===== config.mk =====
export PLATFORM = asap7
export DESIGN_NAME = bank_timing_array
export DESIGN_NICKNAME = d
export VERILOG_FILES = /design/src/rtl/ddr_timing_pkg.sv /design/src/rtl/bank_timing_fsm.sv /design/src/rtl/bank_timing_array.sv
export SDC_FILE = /design/constraint.sdc
export NUM_CORES = 2
export LEC_CHECK = 0
export BUFFER_PORTS_ARGS = -buffer_cell BUFx2_ASAP7_75t_R
export CAP_MARGIN = 0
export CORE_MARGIN = 1
export CORE_UTILIZATION = 25
export CORNER = TC
export CTS_BUF_LIST = BUFx16f_ASAP7_75t_R
export CTS_CLUSTER_SIZE = 12
export DETAILED_ROUTE_END_ITERATION = 7
export PLACE_DENSITY_LB_ADDON = 0.25
export SETUP_SLACK_MARGIN = 40.0
export SLEW_MARGIN = 10
export SYNTH_ARGS = -nofsm -noshare
export SYNTH_HDL_FRONTEND = slang
export SYNTH_SLANG_ARGS = --single-unit

===== constraint.sdc =====
# times in ps, capacitances in fF
create_clock -name clk -period 1190 [get_ports clk]
set_input_delay 119 -clock clk [delete_from_list [all_inputs] [get_ports clk]]
set_output_delay 119 -clock clk [all_outputs]
set_load 2 [all_outputs]

===== src/rtl/ddr_timing_pkg.sv =====
// Shared types and helpers for the per-bank DRAM timing tracker.
// Holds the bank state encoding, strobe count and latency clamp.
package ddr_timing_pkg;

   typedef enum logic [2:0] {
      ST_IDLE        = 3'd0,
      ST_ACTIVATING  = 3'd1,
      ST_ACTIVE      = 3'd2,
      ST_READING     = 3'd3,
      ST_WRITING     = 3'd4,
      ST_PRECHARGING = 3'd5,
      ST_REFRESHING  = 3'd6
   } bank_state_t;

   localparam int NCMD = 8;

   // zero latency behaves as a one-cycle latency
   function automatic logic [31:0] lat_clamp(input logic [31:0] v);
      return (v == 32'd0) ? 32'd1 : v;
   endfunction

endpackage


===== src/rtl/bank_timing_fsm.sv =====
// One bank's timing state machine and down-counter.
// go_* strobes arrive decoded; legal flags the presented command.
module bank_timing_fsm
   import ddr_timing_pkg::*;
#(
   parameter int CNTWIDTH = 8
) (
   input  logic                clk,
   input  logic                rst,
   input  logic                go_act,
   input  logic                go_rd,
   input  logic                go_rda,
   input  logic                go_wr,
   input  logic                go_wra,
   input  logic                go_pr,
   input  logic                go_pra,
   input  logic                go_ref,
   input  logic [CNTWIDTH-1:0] t_rcd,
   input  logic [CNTWIDTH-1:0] t_rp,
   input  logic [CNTWIDTH-1:0] t_rfc,
   input  logic [CNTWIDTH-1:0] t_cl,
   input  logic [CNTWIDTH-1:0] t_cwl,
   input  logic [CNTWIDTH-1:0] t_bl,
   output bank_state_t         state,
   output logic                busy,
   output logic                legal
);

   localparam int CW1 = CNTWIDTH + 1;

   logic [CNTWIDTH:0]   cnt, nxt_cnt;
   logic [CNTWIDTH:0]   rd_sum, wr_sum;
   logic [CNTWIDTH-1:0] rp_hold, nxt_rp;
   logic                ap, nxt_ap;
   bank_state_t         nxt_state;
   logic                is_idle, is_active, is_timed;

   function automatic logic [CNTWIDTH:0] ld(input logic [CNTWIDTH:0] v);
      return CW1'(lat_clamp(32'(v)) - 32'd1);
   endfunction

   function automatic logic timed(input bank_state_t s);
      return (s != ST_IDLE) && (s != ST_ACTIVE);
   endfunction

   assign rd_sum    = {1'b0, t_cl} + {1'b0, t_bl};
   assign wr_sum    = {1'b0, t_cwl} + {1'b0, t_bl};
   assign is_idle   = (state == ST_IDLE);
   assign is_active = (state == ST_ACTIVE);
   assign is_timed  = timed(state);

   // legality of whatever command is presented this cycle
   always_comb begin
      legal = 1'b1;
      if (go_act) legal = is_idle;
      if (go_rd | go_rda | go_wr | go_wra) legal = is_active;
      if (go_pr) legal = is_idle | is_active;
      if (go_pra) legal = ~is_timed;
      if (go_ref) legal = is_idle;
   end

   // next-state, counter load and auto-precharge bookkeeping
   always_comb begin
      nxt_state = state;
      nxt_cnt   = cnt;
      nxt_ap    = ap;
      nxt_rp    = rp_hold;
      unique case (state)
         ST_IDLE: begin
            if (go_act) begin
               nxt_state = ST_ACTIVATING;
               nxt_cnt   = ld({1'b0, t_rcd});
            end else if (go_ref) begin
               nxt_state = ST_REFRESHING;
               nxt_cnt   = ld({1'b0, t_rfc});
            end
         end
         ST_ACTIVE: begin
            unique case (1'b1)
               go_rd, go_rda: begin
                  nxt_state = ST_READING;
                  nxt_cnt   = ld(rd_sum);
                  nxt_ap    = go_rda;
                  nxt_rp    = t_rp;
               end
               go_wr, go_wra: begin
                  nxt_state = ST_WRITING;
                  nxt_cnt   = ld(wr_sum);
                  nxt_ap    = go_wra;
                  nxt_rp    = t_rp;
               end
               go_pr, go_pra: begin
                  nxt_state = ST_PRECHARGING;
                  nxt_cnt   = ld({1'b0, t_rp});
               end
               default: ;
            endcase
         end
         ST_ACTIVATING: begin
            if (cnt == '0) nxt_state = ST_ACTIVE;
            else nxt_cnt = cnt - 1'b1;
         end
         ST_READING, ST_WRITING: begin
            if (cnt == '0) begin
               if (ap) begin
                  nxt_state = ST_PRECHARGING;
                  nxt_cnt   = ld({1'b0, rp_hold});
                  nxt_ap    = 1'b0;
               end else begin
                  nxt_state = ST_ACTIVE;
               end
            end else begin
               nxt_cnt = cnt - 1'b1;
            end
         end
         ST_PRECHARGING, ST_REFRESHING: begin
            if (cnt == '0) nxt_state = ST_IDLE;
            else nxt_cnt = cnt - 1'b1;
         end
         default: nxt_state = ST_IDLE;
      endcase
   end

   // bank state register with busy registered alongside
   always_ff @(posedge clk) begin
      if (rst) begin
         state   <= ST_IDLE;
         cnt     <= '0;
         ap      <= 1'b0;
         rp_hold <= '0;
         busy    <= 1'b0;
      end else begin
         state   <= nxt_state;
         cnt     <= nxt_cnt;
         ap      <= nxt_ap;
         rp_hold <= nxt_rp;
         busy    <= timed(nxt_state);
      end
   end

endmodule


===== src/rtl/bank_timing_array.sv =====
// Per-bank DRAM timing tracker: decodes commands to banks,
// checks all-bank legality and reports state and errors.
module bank_timing_array
   import ddr_timing_pkg::*;
#(
   parameter  int BGWIDTH  = 2,
   parameter  int BAWIDTH  = 2,
   parameter  int CNTWIDTH = 8,
   localparam int BW       = BGWIDTH + BAWIDTH,
   localparam int NBANKS   = 2 ** BW
) (
   input  logic                  clk,
   input  logic                  rst,
   input  logic [BGWIDTH-1:0]    bg,
   input  logic [BAWIDTH-1:0]    ba,
   input  logic                  ACT,
   input  logic                  RD,
   input  logic                  RDA,
   input  logic                  WR,
   input  logic                  WRA,
   input  logic                  PR,
   input  logic                  PRA,
   input  logic                  REF,
   input  logic [CNTWIDTH-1:0]   tRCD,
   input  logic [CNTWIDTH-1:0]   tRP,
   input  logic [CNTWIDTH-1:0]   tRFC,
   input  logic [CNTWIDTH-1:0]   tCL,
   input  logic [CNTWIDTH-1:0]   tCWL,
   input  logic [CNTWIDTH-1:0]   tBL,
   output logic [NBANKS*3-1:0]   bank_state,
   output logic [NBANKS-1:0]     bank_busy,
   output logic                  cmd_err,
   output logic [BW-1:0]         err_bank
);

   logic [NCMD-1:0]   strb;
   logic [BW-1:0]     idx;
   logic              single, multi, bank_cmd;
   logic              any_timed, all_idle;
   logic              go_pra, go_ref;
   logic              err_now;
   logic [BW-1:0]     err_idx;
   logic [NBANKS-1:0] legal;
   bank_state_t       st [NBANKS];

   assign strb     = {REF, PRA, PR, WRA, WR, RDA, RD, ACT};
   assign idx      = {bg, ba};
   assign single   = ($countones(strb) == 1);
   assign multi    = ($countones(strb) > 1);
   assign bank_cmd = |strb[5:0];

   // all-bank conditions from the registered states
   always_comb begin
      all_idle = 1'b1;
      for (int i = 0; i < NBANKS; i++)
         if (st[i] != ST_IDLE) all_idle = 1'b0;
   end

   assign any_timed = |bank_busy;
   assign go_pra    = single & PRA & ~any_timed;
   assign go_ref    = single & REF & all_idle;

   for (genvar i = 0; i < NBANKS; i++) begin : g_bank
      logic sel;
      assign sel = single & (idx == BW'(i));
      bank_timing_fsm #(.CNTWIDTH(CNTWIDTH)) u_fsm (
         .clk    (clk),
         .rst    (rst),
         .go_act (ACT & sel),
         .go_rd  (RD & sel),
         .go_rda (RDA & sel),
         .go_wr  (WR & sel),
         .go_wra (WRA & sel),
         .go_pr  (PR & sel),
         .go_pra (go_pra),
         .go_ref (go_ref),
         .t_rcd  (tRCD),
         .t_rp   (tRP),
         .t_rfc  (tRFC),
         .t_cl   (tCL),
         .t_cwl  (tCWL),
         .t_bl   (tBL),
         .state  (st[i]),
         .busy   (bank_busy[i]),
         .legal  (legal[i])
      );
      assign bank_state[3*i +: 3] = st[i];
   end

   // error detection against the pre-edge bank states
   always_comb begin
      err_now = multi
              | (single & bank_cmd & ~legal[idx])
              | (single & PRA & any_timed)
              | (single & REF & ~all_idle);
      err_idx = (single & bank_cmd) ? idx : '0;
   end

   // registered error pulse and sticky error bank
   always_ff @(posedge clk) begin
      if (rst) begin
         cmd_err  <= 1'b0;
         err_bank <= '0;
      end else begin
         cmd_err <= err_now;
         if (err_now) err_bank <= err_idx;
      end
   end

endmodule


==> impl_metrics.py <==
metrics = {
    "status": {
        "status": "finished, final reports clean",
    },
    "drt": {
        "vias": 42100,
        "drc": 0,
        "drt_first_pass_iters": 5,
        "wl_per_cell_um": 4.38,
        "ant_nets": 0,
        "routed_wl_mm": 18.6,
        "drt_first_iter_violations": 1280,
        "via_per_inst": 9.93,
    },
    "logic_synthesis": {
        "async_flop_share_pct": 0,
        "synth_top_cell_area_share_pct": 22.1,
        "syn_area_um2": 471,
        "synth_fa_ha_area_share_pct": 0.567,
        "synth-simple-area-share_pct": 29.1,
        "yosysUniqueCellTypes": 53,
        "yosys_register_bits": 357,
        "yosysTopAreaCell": "DFFHQNx1",
        "synth_area_leaders": "DFFHQNx1 (22%), OA211x2 (8.6%), NAND2x1 (8.4%)",
        "syn_area_per_cell_um2": 0.118,
        "ys.warnings.count": 1,
        "synth_compound_area_share_pct": 34.1,
        "synth_cells": 3989,
        "synth_comb_area_leader": "compound AO/OA/AOI/OAI gates",
        "yosys.area_share.xor_xnor_pct": 6.55,
        "synth_ff_type": "DFFHQNx1",
        "syn_nets": 4057,
        "ys_seq_area_share_pct": 22.1,
    },
    "worst_setup_path": {
        "slowest_delay_ps": 133,
        "cp-end-kind": "register",
        "startpoint": "ACT",
        "r2r_start": "g_bank[3].u_fsm.state[1]",
        "start_kind": "input pin",
        "cp_cell_sequence": "BUFx2 > FAx1 > XOR2x1 > XNOR2x1 > AO21x1 > AND3x1 > AND3x1 > OA31x2 > NOR2x1 > AO221x1 > AO221x1 > OA211x2",
        "cp_top_family": "simple AND/OR/NAND/NOR gates",
        "path_max_fanout": 26,
        "r2r_cells": 10,
        "path_depth": 12,
        "path_buf_inv": 1,
        "path_class": "in -> reg",
        "reg2reg_to": "g_bank[9].u_fsm.cnt[5]",
        "regToRegSetupSlack_ps": 549,
        "worstPathArrival_ps": 918,
        "cp_slowest_cell": "AND3x1",
        "required_ps": 1259,
    },
    "die": {
        "rows": 160,
        "start_util_pct": 25.2,
        "die-width_um": 45.4,
        "io_pins": 131,
        "dieArea_mm2": 0.00206,
        "core_mm2": 0.00187,
        "die_y_um": 45.4,
    },
    "clocking": {
        "clock_latency_ps": 82,
        "cts_resized": 0,
        "clock_sinks": 357,
        "hold_buffers": 0,
        "cts_setup_buffers": 0,
        "root_buffer": "BUFx16f",
        "clockBufferDepth": 3,
        "cts_made_buffers": 35,
        "path_clk_slew_ps": 12,
        "htreeDepth": 2,
        "cts_tree": "built",
    },
    "global_route": {
        "grt_pass1_vias": 34000,
        "grt_max_degree": 125,
        "overflow": 0,
        "grt_use_total_pct": 10.2,
        "grt_first_pass_wirelength_mm": 24.7,
    },
    "hold_path": {
        "min_from": "rst",
        "hold_depth": 2,
        "hold_class": "in -> reg",
        "min_to": "g_bank[6].u_fsm.ap",
    },
    "placed_design": {
        "placed_cells": 4200,
        "dpl_worst_slack_ps": 278,
        "port_buffers": 130,
        "dpl_cell_area_um2": 467,
        "gp_congestion": 0.626,
        "hpwl_mm": 12.5,
    },
    "power_and_ir_drop": {
        "switching_share_pct": 39.9,
        "powerDensity_mw_per_mm2": 3550,
        "total_leakage_power_nw": 475,
        "power_mw": 1.70,
        "power_frac_clock_pct": 21.4,
        "pwr-share-seq_pct": 27.4,
        "p_switching_mw": 0.678,
        "power.internal_mw": 1.02,
        "comb_power_share_pct": 51.2,
        "vdd_ir_drop_max_mv": 1.13,
    },
    "layout": {
        "area.growth.synth_to_final_pct": 1.88,
        "antenna-diode-count": 0,
        "final-instance-count-excl-fill": 4238,
        "final-seq-area_um2": 104,
        "fin_nets": 3904,
        "drive_gt1_share_pct": 32.2,
        "fillCellCount": 8350,
        "final_core_util_pct": 25.6,
        "fin_area_um2": 479,
        "multi_input_area_um2": 331,
    },
    "sta": {
        "whs_ps": 62.3,
        "max_freq_mhz": 1180,
        "fin_worst_skew_ps": 9.52,
        "max_slew_margin_pct": 12.9,
        "hold_violations": 0,
        "worst_pin_slew_ps": 279,
        "finalCriticalPeriod_ps": 848,
        "slew_viol_final": 0,
        "setup-violations-final": 0,
        "setup_tns_ps": 0,
        "setup_slack_ps": 342,
        "rsz0062_at_grt": "no",
        "min_period_over_period_pct": 71.3,
    },
    "flow_run": {
        "drv_cap": 0,
    },
}
==> cell families (layout without fill, tap and decap cells) <==
family / count (synthesis) / after routing
AOI/OAI and AO/OA: 1390 / 1390
xor gates and xnor gates: 192 / 192
adders and majority gates: 17 / 17
buffers and inverters: 546 / 394
DFF: 357 / 357
and+or+nand+nor: 1487 / 1487
==> power groups by stage <==
stage	registers (mW)	clock network, mW	logic [mW]
after floorplan	0.457	0	0.746
after global placement	0.475	0	0.852
after detailed placement	0.474	0	0.853
after CTS	0.465	0.366	0.856
after global routing	0.468	0.379	0.894
final	0.466	0.365	0.871
==> worst max path at each step <==
stage / to / slack [ps]
finish: g_bank[15].u_fsm.cnt[7] / 342
global route: g_bank[0].u_fsm.cnt[7] / 329
CTS: g_bank[9].u_fsm.cnt[5] / 365
detailed placement: g_bank[15].u_fsm.cnt[7] / 278
global placement: g_bank[9].u_fsm.cnt[5] / 288
floorplan: g_bank[1].u_fsm.cnt[4] / 513
==> registers in the layout (all words and copies together) (netlist names) <==
name                  flops
g_bank.u_fsm.cnt        144
g_bank.u_fsm.rp_hold    128
g_bank.u_fsm.state       48
g_bank.u_fsm.ap          16
g_bank.u_fsm.busy        16
err_bank                  4
cmd_err                   1
==> cell usage in the layout (no fill, tap or decap), types with 49 or more instances in the layout <==
master / synthesis / routed
OA211x2: 345 / 345
AO221x1: 144 / 144
BUFx2: 294 / 129
INVx1: 199 / 198
XNOR2x2: 149 / 149
NOR2x1: 145 / 145
AO22x1: 73 / 73
OA21x2: 172 / 172
OAI21x1: 49 / 49
AND3x1: 242 / 242
OR4x1: 49 / 49
AND2x2: 154 / 154
AO32x1: 73 / 73
DFFHQNx1: 357 / 357
AND4x1: 74 / 74
OR3x1: 162 / 162
OR2x2: 95 / 95
AOI21x1: 109 / 109
AO21x1: 328 / 328
NAND2x1: 454 / 454
==> synthesized netlist by cell type, types with 32 or more instances <==
cell type    n
AND2x2     154
DFFHQNx1   357
XNOR2x2    149
OR3x1      162
OR2x2       95
OR4x1       49
AO221x1    144
OA211x2    345
OAI21x1     49
OR5x1       32
OA21x2     172
AOI21x1    109
NAND2x1    454
BUFx3       36
AND4x1      74
BUFx2      294
NOR2x1     145
AND3x1     242
AO22x1      73
AO32x1      73
INVx1      199
AND5x1      40
AO21x1     328
XOR2x2      40
==> layer usage <==
metal	routed length (µm)	up-vias	global-route usage, %
M7	0	-	0
M5	566	9	2.04
M2	7050	23900	23.8
M1	-	14400	-
M4	2490	361	4.66
M6	16	0	0
M3	8430	3457	19.5
==> cell type report <==
cell class              count  area share [%]
clock inverters             1          0.0122
inverters                 202            1.86
multi-input cells        3086            69.0
clock buffers              37            2.48
flip-flops and latches    357            21.7
well taps                 401            2.44
repair buffers            154            2.48
Note: power is estimated with default switching activity, not from simulation.
